File: config.mk
export PLATFORM = ihp-sg13g2
export DESIGN_NAME = mem_access_arbiter
export DESIGN_NICKNAME = d
export VERILOG_FILES = /design/src/rtl/mem_access_arbiter.sv
export SDC_FILE = /design/constraint.sdc
export NUM_CORES = 1
export LEC_CHECK = 0
export BUFFER_PORTS_ARGS = -buffer_cell sg13g2_buf_2
export CORE_MARGIN = 24
export CORE_UTILIZATION = 40
export DETAILED_ROUTE_END_ITERATION = 8
export GPL_ROUTABILITY_DRIVEN = 1
export MAX_ROUTING_LAYER = Metal4
export PLACE_DENSITY = 0.66
export SYNTH_ARGS = -nofsm -noshare
export SYNTH_HDL_FRONTEND = slang
export SYNTH_SLANG_ARGS = --single-unit
File: constraint.sdc
create_clock -name clock -period 2.7 [get_ports clock]
set_input_delay 0.675 -clock clock [delete_from_list [all_inputs] [get_ports clock]]
set_output_delay 0.675 -clock clock [all_outputs]
set_load 0.03 [all_outputs]
File: src/rtl/mem_access_arbiter.sv
// Single-port memory arbiter shared by instruction fetch and data access.
// Data normally wins; a pending fetch is always served right after a data grant.
module mem_access_arbiter #(
   parameter int unsigned WAIT_LIMIT = 15,
   parameter int unsigned ADDR_W     = 32
) (
   input  logic              clock,
   input  logic              reset,
   input  logic              if_req,
   input  logic [ADDR_W-1:0] if_addr,
   output logic              if_ready,
   output logic [31:0]       if_data,
   input  logic              dm_read,
   input  logic              dm_write,
   input  logic [ADDR_W-1:0] dm_addr,
   input  logic [31:0]       dm_wdata,
   output logic              dm_ready,
   output logic [31:0]       dm_rdata,
   output logic              err,
   output logic [ADDR_W-1:0] mem_addr,
   output logic [31:0]       mem_wdata,
   output logic              mem_rd,
   output logic              mem_wr,
   input  logic              mem_ack,
   input  logic [31:0]       mem_rdata,
   output logic              stall
);

   localparam int CNT_W = $clog2(WAIT_LIMIT + 1);
   localparam logic [CNT_W-1:0] CNT_LAST = CNT_W'(WAIT_LIMIT - 1);

   typedef enum logic [1:0] {
      IDLE,
      DATA,
      FETCH,
      RESP
   } state_e;

   state_e            state_q, state_d;
   logic              fetch_pri_q, fetch_pri_d;
   logic [CNT_W-1:0]  cnt_q, cnt_d;
   logic [ADDR_W-1:0] mem_addr_q, mem_addr_d;
   logic [31:0]       mem_wdata_q, mem_wdata_d;
   logic              mem_rd_q, mem_rd_d;
   logic              mem_wr_q, mem_wr_d;
   logic              if_ready_q, if_ready_d;
   logic              dm_ready_q, dm_ready_d;
   logic              err_q, err_d;
   logic [31:0]       if_data_q, if_data_d;
   logic [31:0]       dm_rdata_q, dm_rdata_d;

   logic dm_req;
   logic grant_dm;
   logic dm_misal;
   logic if_misal;

   assign dm_req   = dm_read | dm_write;
   assign grant_dm = dm_req & ~(fetch_pri_q & if_req);
   assign dm_misal = dm_addr[1:0] != 2'b00;
   assign if_misal = if_addr[1:0] != 2'b00;

   always_ff @(posedge clock) begin
      if (reset) begin
         state_q     <= IDLE;
         fetch_pri_q <= 1'b0;
         cnt_q       <= '0;
         mem_addr_q  <= '0;
         mem_wdata_q <= '0;
         mem_rd_q    <= 1'b0;
         mem_wr_q    <= 1'b0;
         if_ready_q  <= 1'b0;
         dm_ready_q  <= 1'b0;
         err_q       <= 1'b0;
         if_data_q   <= '0;
         dm_rdata_q  <= '0;
      end else begin
         state_q     <= state_d;
         fetch_pri_q <= fetch_pri_d;
         cnt_q       <= cnt_d;
         mem_addr_q  <= mem_addr_d;
         mem_wdata_q <= mem_wdata_d;
         mem_rd_q    <= mem_rd_d;
         mem_wr_q    <= mem_wr_d;
         if_ready_q  <= if_ready_d;
         dm_ready_q  <= dm_ready_d;
         err_q       <= err_d;
         if_data_q   <= if_data_d;
         dm_rdata_q  <= dm_rdata_d;
      end
   end

   always_comb begin
      state_d     = state_q;
      fetch_pri_d = fetch_pri_q;
      cnt_d       = cnt_q;
      mem_addr_d  = mem_addr_q;
      mem_wdata_d = mem_wdata_q;
      mem_rd_d    = mem_rd_q;
      mem_wr_d    = mem_wr_q;
      if_ready_d  = 1'b0;
      dm_ready_d  = 1'b0;
      err_d       = 1'b0;
      if_data_d   = if_data_q;
      dm_rdata_d  = dm_rdata_q;

      unique case (state_q)
         IDLE: begin
            cnt_d = '0;
            if (grant_dm) begin
               fetch_pri_d = 1'b1;
               if (dm_misal) begin
                  state_d    = RESP;
                  dm_ready_d = 1'b1;
                  err_d      = 1'b1;
                  dm_rdata_d = '0;
               end else begin
                  state_d     = DATA;
                  mem_addr_d  = dm_addr;
                  mem_wdata_d = dm_wdata;
                  mem_wr_d    = dm_write;
                  mem_rd_d    = dm_read & ~dm_write;
               end
            end else if (if_req) begin
               fetch_pri_d = 1'b0;
               if (if_misal) begin
                  state_d    = RESP;
                  if_ready_d = 1'b1;
                  err_d      = 1'b1;
                  if_data_d  = '0;
               end else begin
                  state_d     = FETCH;
                  mem_addr_d  = if_addr;
                  mem_wdata_d = '0;
                  mem_wr_d    = 1'b0;
                  mem_rd_d    = 1'b1;
               end
            end
         end

         DATA, FETCH: begin
            if (mem_ack) begin
               state_d  = RESP;
               mem_rd_d = 1'b0;
               mem_wr_d = 1'b0;
               if (state_q == DATA) begin
                  dm_ready_d = 1'b1;
                  // a store completion keeps the last load value
                  if (!mem_wr_q) begin
                     dm_rdata_d = mem_rdata;
                  end
               end else begin
                  if_ready_d = 1'b1;
                  if_data_d  = mem_rdata;
               end
            end else if (cnt_q == CNT_LAST) begin
               state_d  = RESP;
               mem_rd_d = 1'b0;
               mem_wr_d = 1'b0;
               err_d    = 1'b1;
               if (state_q == DATA) begin
                  dm_ready_d = 1'b1;
                  dm_rdata_d = '0;
               end else begin
                  if_ready_d = 1'b1;
                  if_data_d  = '0;
               end
            end else begin
               cnt_d = cnt_q + 1'b1;
            end
         end

         RESP: begin
            state_d = IDLE;
            cnt_d   = '0;
         end
      endcase
   end

   assign mem_addr  = mem_addr_q;
   assign mem_wdata = mem_wdata_q;
   assign mem_rd    = mem_rd_q;
   assign mem_wr    = mem_wr_q;
   assign if_ready  = if_ready_q;
   assign dm_ready  = dm_ready_q;
   assign err       = err_q;
   assign if_data   = if_data_q;
   assign dm_rdata  = dm_rdata_q;

   assign stall = (if_req & ~if_ready_q) | (dm_req & ~dm_ready_q);

endmodule

==> summary.md, run 1 <==
| Metric | Value |
|---|---|
| Synth warnings | 1 |
| Pins over their fanout limit | 1 |
| Register area share after synthesis | 51.5% |
| Chip Width | 230 um |
| Drt wl/cell | 27.3 um |
| Largest area contributor in the netlist | dfrbpq_1 |
| Nets | 1304 |
| Final hold vios | 0 |
| Setup violations, final | 0 |
| First-pass GRT wire length | 47.7 mm |
| Clock Latency Late Sink | 0.38 ns |
| WS Path Type | in -> out |
| IO Port Bufs | 267 |
| Htree depth | 5 |
| CTS Buf Count | 49 |
| DRT Wirelength | 32.2 mm |
| Hold Buf Count CTS | 0 |
| RSZ-0062 raised after global routing | false |
| Pleak | 1010 nW |
| Resize count post-CTS | 0 |
| Fillers | 1775 |
| Worst setup EP type | primary output |
| Buf+Inv Stages, Crit Path | 3 |
| Clk_skew | 0.0163 ns |
| Maximum clock frequency | 0.529 GHz |
| CTS tree | built |
| Residual DRC | 0 |
| Clk Tree Root Cell | buf_8 |
| Via density | 5.11 |
| Placement Rows | 47 |
| Slowest cell on crit path | buf_1 |
| Routability cong. | 0.704 |
| CTS clk-pin slew, worst paths | 0.02 ns |
| Sum Neg Setup Slack | 0 ns |
| Postcts setup bufs | 0 |
| # diodes | 0 |
| CP top delay family | buffers and inverters |
| Die footprint | 53100 sq um |
| Critical-path cell list | buf_2 -> nor2_1 -> buf_1 -> o21ai_1 -> buf_2 |
| Post-layout min period | 1.89 ns |
| Syn avg cell area | 19.2 sq um |
| Status | complete, but fails checks |
| Crit path max fanout | 8 |
| Clock buffer depth | 3 |
| Starting Density | 41.2% |
| Worst Tran Pin Value | 0.410 ns |
| Drt initial violations | 303 |
| Post-synthesis register bit count | 140 |
| Power per Cell Area | 342 nW/um^2 |
| Largest net degree at the start of global routing | 17 |
| Final Slew Violations | 0 |
| Synth Flop Type | dfrbpq_1 |
| Antenna-violating nets left | 0 |
| Core Region | 32300 sq um |
| GRT overflow | 0 |
| Crit path launch type | input port |
| Clk sinks | 140 |
| DP HPWL | 26.4 mm |
| Share of layout cells above drive strength 1 | 27.2% |
| Final Util | 56.3% |
| Initial antenna violation count | 0 |
| Max incr delay on CP | 0.17 ns |
| Commonest cells in the synthesized netlist | 140 x dfrbpq_1, 129 x nor2b_1, 127 x mux2_1 |
| Leading post-synthesis cells by cell area | dfrbpq_1 52%, mux2_1 17%, nor2b_1 8.8% |
| Area Growth Syn to Fin | 36.8% |
| DR pass1 iterations | 4 |
| Maxcap violations | 0 |
| Tcrit/Tclk final | 70.0% |
| Vias | 6033 |
| Failing checks | max-fanout violations |
| Vias in the first global route | 6744 |
| Top-count cell post-synth | dfrbpq_1 |
| Syn Inst Count | 692 |
| Die Y | 230 um |
| CP required | 2.03 ns |
| Cell Area, Synth | 13300 sq um |
| TAP cells | 0 |
| Worst slew margin | 83.7% |
| Total Power Consumption | 6.21 mW |
| Post-synth cell types | 28 |
| Area share of the largest cell type after synthesis | 51.5% |
| Total GRT Usage | 11.1% |
| Most common cell on crit path | buf_2 |
| Hold WC Path Type | reg -> reg |
| Worst vdd ir | 4.26 mV |
| I/O pins | 268 |
| CP arrival | 1.22 ns |
-- power by group --
group / switching (mW) / total, mW / internal (mW)
clock network: 0.758 / 2.53 / 1.77
registers: 0.0336 / 2.98 / 2.95
logic: 0.373 / 0.707 / 0.334
total: 1.16 / 6.21 / 5.05
-- area by class of cell --
class	instances	area (sq um)	area share, %
Inverter	5	27.2	0.150
Clock inverter	12	65.3	0.359
Multi-Input combinational cell	483	5690	31.2
Timing Repair Buffer	351	3040	16.7
Tie cell	140	1020	5.58
Sequential cell	140	6860	37.7
Clock buffer	49	1500	8.27
-- state kept, by name, summed over array words and instances (netlist names) --
register,flops
fetch_pri_q,1
if_data,32
mem_wdata,32
err,1
cnt_q,4
dm_rdata,32
mem_rd,1
state_q,2
mem_addr,32
if_ready,1
dm_ready,1
mem_wr,1
-- worst reg2reg max path, delay by kind of cell (launching register included) --
family                 cells  stage delay (ns)
AND/OR/NAND/NOR            2             0.63
multiplexers               1             0.22
buffers and inverters      2             0.36
flip-flops                 1             0.23
-- cell families (layout without fill, tap and decap cells) --
kind of cell / after synthesis / count (layout) / synth area share, %
simple gates: 267 / 267 / 19.0
xor+xnor: 5 / 5 / 0.545
compound gates: 84 / 84 / 5.84
other cells: 1 / 140 / 0.0545
mux: 127 / 127 / 17.3
flops: 140 / 140 / 51.5
buf+inv: 68 / 417 / 5.66
-- final timing paths --
kind | start | end | slack [ns] | cells past startpoint
setup / recovery | dm_write | stall | 0.81 | 5
hold / removal | mem_addr[0] | mem_addr[0] | 0.28 | 1
setup reg to reg | state_q[0] | mem_wdata[4] | 1.15 | 5
hold reg to reg | mem_addr[0] | mem_addr[0] | 0.28 | 1
-- routing by layer --
metal   global-route usage, %  wire [um]  vias to the layer above
Metal1                      -          -                     3295
Metal2                   18.6      16200                     2664
Metal3                   14.0      15700                       74
Metal4                 0.0167        338                        0
Metal5                      -          0                        -
-- layout by cell type, fill, tap and decap left out, types with 2 or more instances in the layout --
cell type	n
nor2_1	12
o21ai_1	42
nand2b_1	4
dfrbpq_1	140
and3_1	34
and4_1	2
a21oi_1	38
a22oi_1	2
nand2_1	9
buf_8	33
inv_1	17
xnor2_1	2
or2_1	2
nand3_1	33
a221oi_1	2
xor2_1	3
nor3_1	3
buf_2	271
mux2_1	127
nor2b_1	129
nand4_1	2
buf_1	80
and2_1	35
tiehi	140
buf_16	16
-- per-stage QoR --
step	setup WS [ns]	std cells	hold slack [ns]	area [sq um]
after global routing	0.743	1180	0.294	18200
final	0.809	1180	0.276	18200
after global placement	0.658	1119	0.274	16600
after floorplan	0.791	831	0.291	14300
after detailed placement	0.585	1119	0.276	16600
after CTS	0.811	1180	0.283	18200
Power figures use the tool's default switching activity.
==> inputs of run 2 (changes only) <==
Clock period 2.7 ns to 1.81 ns, I/O delays scaled along.
==> summary.md, run 2 (same netlist as run 1, synthesis figures left out) <==
| Metric | Value |
|---|---|
| Status | complete, but fails checks |
| Failing checks | max-fanout violations |
| Final Slew Violations | 0 (unchanged) |
| Crit path launch type | input port |
| RSZ-0062 raised after global routing | false |
| Pleak | 991 nW (-1.5%) |
| Clk sinks | 140 (unchanged) |
| Antenna-violating nets left | 0 (unchanged) |
| CTS Buf Count | 49 (unchanged) |
| Vias in the first global route | 6767 (+0.34%) |
| Hold Buf Count CTS | 0 (unchanged) |
| Die footprint | 53100 sq um (unchanged) |
| Max incr delay on CP | 0.17 ns (about the same) |
| Worst vdd ir | 9.45 mV (+120%) |
| Slowest cell on crit path | buf_1 |
| FF-to-FF setup slack | 0.42 ns (-0.73 ns) |
| CP required | 1.36 ns (-0.67 ns) |
| CP top delay family | buffers and inverters |
| Total GRT Usage | 11.1% (+0.013 points) |
| Largest net degree at the start of global routing | 17 (unchanged) |
| Routability cong. | 0.708 (+0.53%) |
| Metal4 usage | 0.0752% (+0.058 points) |
| DR pass1 iterations | 4 (unchanged) |
| Sum Neg Setup Slack | 0 ns (unchanged) |
| Share of layout cells above drive strength 1 | 28.3% (+1.1 points) |
| R2r endpoint | mem_wdata[19] |
| Chip Width | 230 um (unchanged) |
| Clk_skew | 0.00650 ns (-0.00982 ns) |
| Final Cell Area | 18400 sq um (+0.92%) |
| TAP cells | 0 (unchanged) |
| Buf+Inv Stages, Crit Path | 4 (+1) |
| Fin Hold WS | 0.280 ns (+0.00356 ns) |
| Initial antenna violation count | 0 (unchanged) |
| Fillers | 1789 (+0.79%) |
| IO Port Bufs | 267 (unchanged) |
| Via density | 5.14 (+0.55%) |
| Crit path max fanout | 8 (unchanged) |
| WS Path Type | in -> out |
| Residual DRC | 0 (unchanged) |
| # diodes | 0 (unchanged) |
| Power per Cell Area | 507 nW/um^2 (+48%) |
| Metal2 Usage GRT | 18.8% (+0.18 points) |
| Postcts setup bufs | 0 (unchanged) |
| GRT Metal3 Usage | 13.8% (-0.16 points) |
| I/O pins | 268 (unchanged) |
| Pins over their fanout limit | 1 (unchanged) |
| Tcrit/Tclk final | 89.3% |
| Hold path start | mem_addr[0] |
| Worst slew margin | 83.8% (+0.14 points) |
| Most common cell after layout, fill and taps aside | buf_2 |
| Placement Rows | 47 (unchanged) |
| DRT Wirelength | 32.4 mm (+0.35%) |
| Final hold vios | 0 (unchanged) |
| Post-DP Area | 16800 sq um (+1.0%) |
| DP HPWL | 26.4 mm (about the same) |
| Maximum clock frequency | 0.619 GHz |
| Clock Latency Late Sink | 0.37 ns (about the same) |
| Commonest non-fill, non-tap cells in the layout | 278 x buf_2, 140 x dfrbpq_1, 140 x tiehi, 129 x nor2b_1, 127 x mux2_1 |
| DP Worst Slack | 0.0720 ns (-0.513 ns) |
| GRT overflow | 0 (unchanged) |
| Post-layout min period | 1.62 ns |
| Setup slack after layout | 0.194 ns (-0.615 ns) |
| Drt initial violations | 229 (-24%) |
| Hold WC Path Type | reg -> reg |
| CTS tree | built |
| Hold Crit Endpoint | mem_addr[0] |
| Resize count post-CTS | 0 (unchanged) |
| CP arrival | 1.16 ns (-0.06 ns) |
| WHS Path Cells | 1 (unchanged) |
| GRT Max-Usage Layer | Metal2 |
| Vias | 6102 (+1.1%) |
| Core Region | 32300 sq um (unchanged) |
| Setup violations, final | 0 (unchanged) |
| Worst reg2reg path startpoint | fetch_pri_q |
| Metal2 wire length | 16.1 mm (-0.59%) |
| Clk Tree Root Cell | buf_8 |
| Starting Density | 41.2% (unchanged) |
| CP startpoint | dm_write |
| Nets | 1311 (+0.54%) |
| Clock buffer depth | 3 (unchanged) |
| Worst setup EP type | primary output |
| Metal3 WL post-DR | 15.9 mm (+1.1%) |
| Maxcap violations | 0 (unchanged) |
| Area Growth Syn to Fin | 38.0% |
| First-pass GRT wire length | 47.7 mm (unchanged) |
| Reg2Reg Depth | 5 (unchanged) |
| Worst Tran Pin Value | 0.406 ns (-0.00355 ns) |
| Htree depth | 5 (unchanged) |
| Routed length on Metal4 | 377 um (+12%) |
| Die Y | 230 um (unchanged) |
| CTS clk-pin slew, worst paths | 0.03 ns (about the same) |
| Critical-path cell list | buf_2 -> nor2_1 -> buf_1 -> buf_1 -> o21ai_1 -> buf_2 |
| Drt wl/cell | 27.3 um (-0.24%) |
==> run 2: cell count changes in the layout (fill, tap and decap cells not counted) <==
cell	before	now
buf_1	80	72
buf_2	271	278
buf_4	0	3
buf_8	33	38
==> run 2: metrics by stage <==
stage | util [%] | power, mW | std cells
floorplan | - | 5.25 | 831
global placement | 52.0 | 5.57 | 1126
detailed placement | 52.0 | 5.58 | 1126
CTS | 56.8 | 9.36 | 1187
global route | 56.8 | 9.62 | 1187
finish | 56.8 | 9.30 | 1187
==> run 2: per-layer routing <==
layer	up-vias	part of all wire, %
Metal1	3305	-
Metal2	2725	50
Metal3	72	49
Metal4	0	1.2
Metal5	-	0
==> run 2: power breakdown <==
part / total, mW / switching, mW / internal [mW]
Clock: 3.76 / 1.12 / 2.64
Combinational: 1.09 / 0.563 / 0.531
Sequential: 4.45 / 0.0518 / 4.40
Total: 9.30 / 1.74 / 7.56
==> run 2: worst register-to-register path, stage delays in order (launching register included) <==
cell      delay [ns]
dfrbpq_1        0.21
and2_1          0.16
or3_1           0.16
and4_1          0.36
buf_4           0.22
mux2_1          0.17
==> run 2: final cells by class <==
| type | count | area [sq um] | share of cell area, % |
|---|---|---|---|
| tie cells | 140 | 1020 | 5.53 |
| inverters | 5 | 27.2 | 0.148 |
| clock inverters | 12 | 65.3 | 0.356 |
| clock buffers | 49 | 1500 | 8.19 |
| flip-flops and latches | 140 | 6860 | 37.3 |
| multi-input cells | 483 | 5690 | 31.0 |
| repair buffers | 358 | 3210 | 17.5 |
==> run 2: worst max-delay path by stage <==
stage / to / depth (start not counted)
CTS: stall / 6
finish: stall / 6
detailed placement: mem_wdata[5] / 6
floorplan: dm_rdata[10] / 8
global placement: mem_wdata[4] / 6
global route: stall / 6
==> inputs of run 3 (changes only) <==
Settings changed: BUFFER_PORTS_ARGS -buffer_cell sg13g2_buf_2 to unset, DONT_BUFFER_PORTS set to 1, PLACE_DENSITY 0.66 to unset.
==> summary.md, run 3 (same netlist as run 1, synthesis figures left out) <==
| Metric | Value |
|---|---|
| First-pass GRT wire length | 43.6 mm (-8.6%) |
| Hold Buf Count CTS | 0 (unchanged) |
| CP required | 1.36 ns (about the same) |
| DRT Wirelength | 29.8 mm (-7.8%) |
| Die footprint | 53100 sq um (unchanged) |
| Crit path max fanout | 2 (-6) |
| CP arrival | 0.95 ns (-0.21 ns) |
| Clock Latency Late Sink | 0.37 ns (about the same) |
| Status | complete, but fails checks |
| Total GRT Usage | 10.3% (-0.84 points) |
| Antenna-violating nets left | 0 (unchanged) |
| Share of layout cells above drive strength 1 | 7.12% (-21 points) |
| CTS tree | built |
| RSZ-0062 raised after global routing | false |
| Worst vdd ir | 7.95 mV (-16%) |
| CTS clk-pin slew, worst paths | 0.03 ns (about the same) |
| Final Slew Violations | 0 (unchanged) |
| Pleak | 1130 nW (+14%) |
| Worst Tran Pin Value | 0.333 ns (-0.0728 ns) |
| Maxcap violations | 0 (unchanged) |
| TAP cells | 0 (unchanged) |
| Seq pwr share | 50.8% (+3.0 points) |
| Power per Cell Area | 576 nW/um^2 (+14%) |
| DP HPWL | 23.2 mm (-12%) |
| Metal3 WL post-DR | 14.9 mm (-6.2%) |
| Metal2 wire length | 14.6 mm (-9.5%) |
| Setup slack after layout | 0.406 ns (+0.211 ns) |
| Sw frac | 18.3% (-0.36 points) |
| Core Region | 32300 sq um (unchanged) |
| Post-layout min period | 1.40 ns (-0.211 ns) |
| Pins over their fanout limit | 1 (unchanged) |
| Worst setup EP type | primary output |
| Routed length on Metal4 | 356 um (-5.6%) |
| DR pass1 iterations | 4 (unchanged) |
| Drt initial violations | 263 (+15%) |
| Residual DRC | 0 (unchanged) |
| IO Port Bufs | 0 (-100%) |
| Drt wl/cell | 33.2 um (+22%) |
| Pint | 7.40 mW (-2.1%) |
| P_sw | 1.66 mW (-4.4%) |
| # diodes | 0 (unchanged) |
| Routability cong. | 0.712 (+0.52%) |
| Die Y | 230 um (unchanged) |
| Maximum clock frequency | 0.712 GHz (+15%) |
| Htree depth | 5 (unchanged) |
| Sum Neg Setup Slack | 0 ns (unchanged) |
| Critical-path cell list | nand2b_1 -> o21ai_1 -> buf_1 |
| Fin Hold WS | 0.200 ns (-0.0795 ns) |
| Largest net degree at the start of global routing | 164 (+147) |
| Slowest cell on crit path | dfrbpq_1 |
| GRT overflow | 0 (unchanged) |
| Clock group share of total power | 41.6% (+1.2 points) |
| I/O pins | 268 (unchanged) |
| Comb pwr share | 7.5% (-4.3 points) |
| Worst slew margin | 86.7% (+2.9 points) |
| Initial antenna violation count | 0 (unchanged) |
| Crit path launch type | flop |
| Tcrit/Tclk final | 77.6% (-12 points) |
| Commonest non-fill, non-tap cells in the layout | 140 x dfrbpq_1, 140 x tiehi, 129 x nor2b_1, 127 x mux2_1, 56 x buf_1 |
| Via density | 5.68 (+11%) |
| Postcts setup bufs | 0 (unchanged) |
| Chip Width | 230 um (unchanged) |
| Vias in the first global route | 5635 (-17%) |
| Resize count post-CTS | 0 (unchanged) |
| Max incr delay on CP | 0.27 ns (+0.10 ns) |
| Final Cell Area | 15700 sq um (-14%) |
| Nets | 1023 (-22%) |
| Hold WC Path Type | in -> reg |
| Setup violations, final | 0 (unchanged) |
| Failing checks | max-fanout violations |
| Post-DP Area | 14200 sq um (-16%) |
| Placement Rows | 47 (unchanged) |
| CTS Buf Count | 49 (unchanged) |
| Clk Tree Root Cell | buf_8 |
| Clk_skew | 0.0114 ns (+0.00495 ns) |
| Vias | 5109 (-16%) |
| DP Worst Slack | 0.154 ns (+0.0822 ns) |
| Clock buffer depth | 3 (unchanged) |
| Starting Density | 41.2% (unchanged) |
| Clk sinks | 140 (unchanged) |
| Total Power Consumption | 9.07 mW (-2.5%) |
| Area Growth Syn to Fin | 18.3% |
| WS Path Type | reg -> out |
| Final hold vios | 0 (unchanged) |
[run 3: cell type report]
class	instances	area, sq um
flip-flops and latches	140	6860
fillers	1826	16600
clock buffers	49	1500
repair buffers	70	588
multi-input cells	483	5690
inverters	5	27.2
clock inverters	12	65.3
tie cells	140	1020
[run 3: stage by stage]
step	cells	utilization, %
final	899	48.7
after detailed placement	838	43.9
after floorplan	831	-
after global placement	838	43.9
after global routing	899	48.7
after CTS	899	48.7
[run 3: final timing paths]
path	start	to	slack, ns	cells past startpoint
setup / recovery	if_ready	stall	0.41	3
hold reg to reg	cnt_q[0]	cnt_q[0]	0.32	2
hold / removal	reset	err	0.20	1
setup reg to reg	fetch_pri_q	mem_addr[13]	0.42	7
[run 3: critical path, delay by kind of cell (launching register included)]
| family | cells | cell delay, ns |
|---|---|---|
| flops | 1 | 0.27 |
| buf+inv | 1 | 0.15 |
| simple gates | 1 | 0.12 |
| compound gates | 1 | 0.05 |
[run 3: routing by layer]
layer / share of wire [%] / global-route usage, %
Metal4: 1.2 / 0
Metal3: 50 / 13.2
Metal5: 0 / -
Metal2: 49 / 16.9
[run 3: power by group through the flow]
stage                     clock, mW  sequential, mW  combinational (mW)
after global placement            0            4.65               0.679
after floorplan                   0            4.59               0.658
final                          3.77            4.61               0.683
after global routing           3.99            4.62               0.752
after CTS                      3.83            4.62               0.684
after detailed placement          0            4.65               0.680
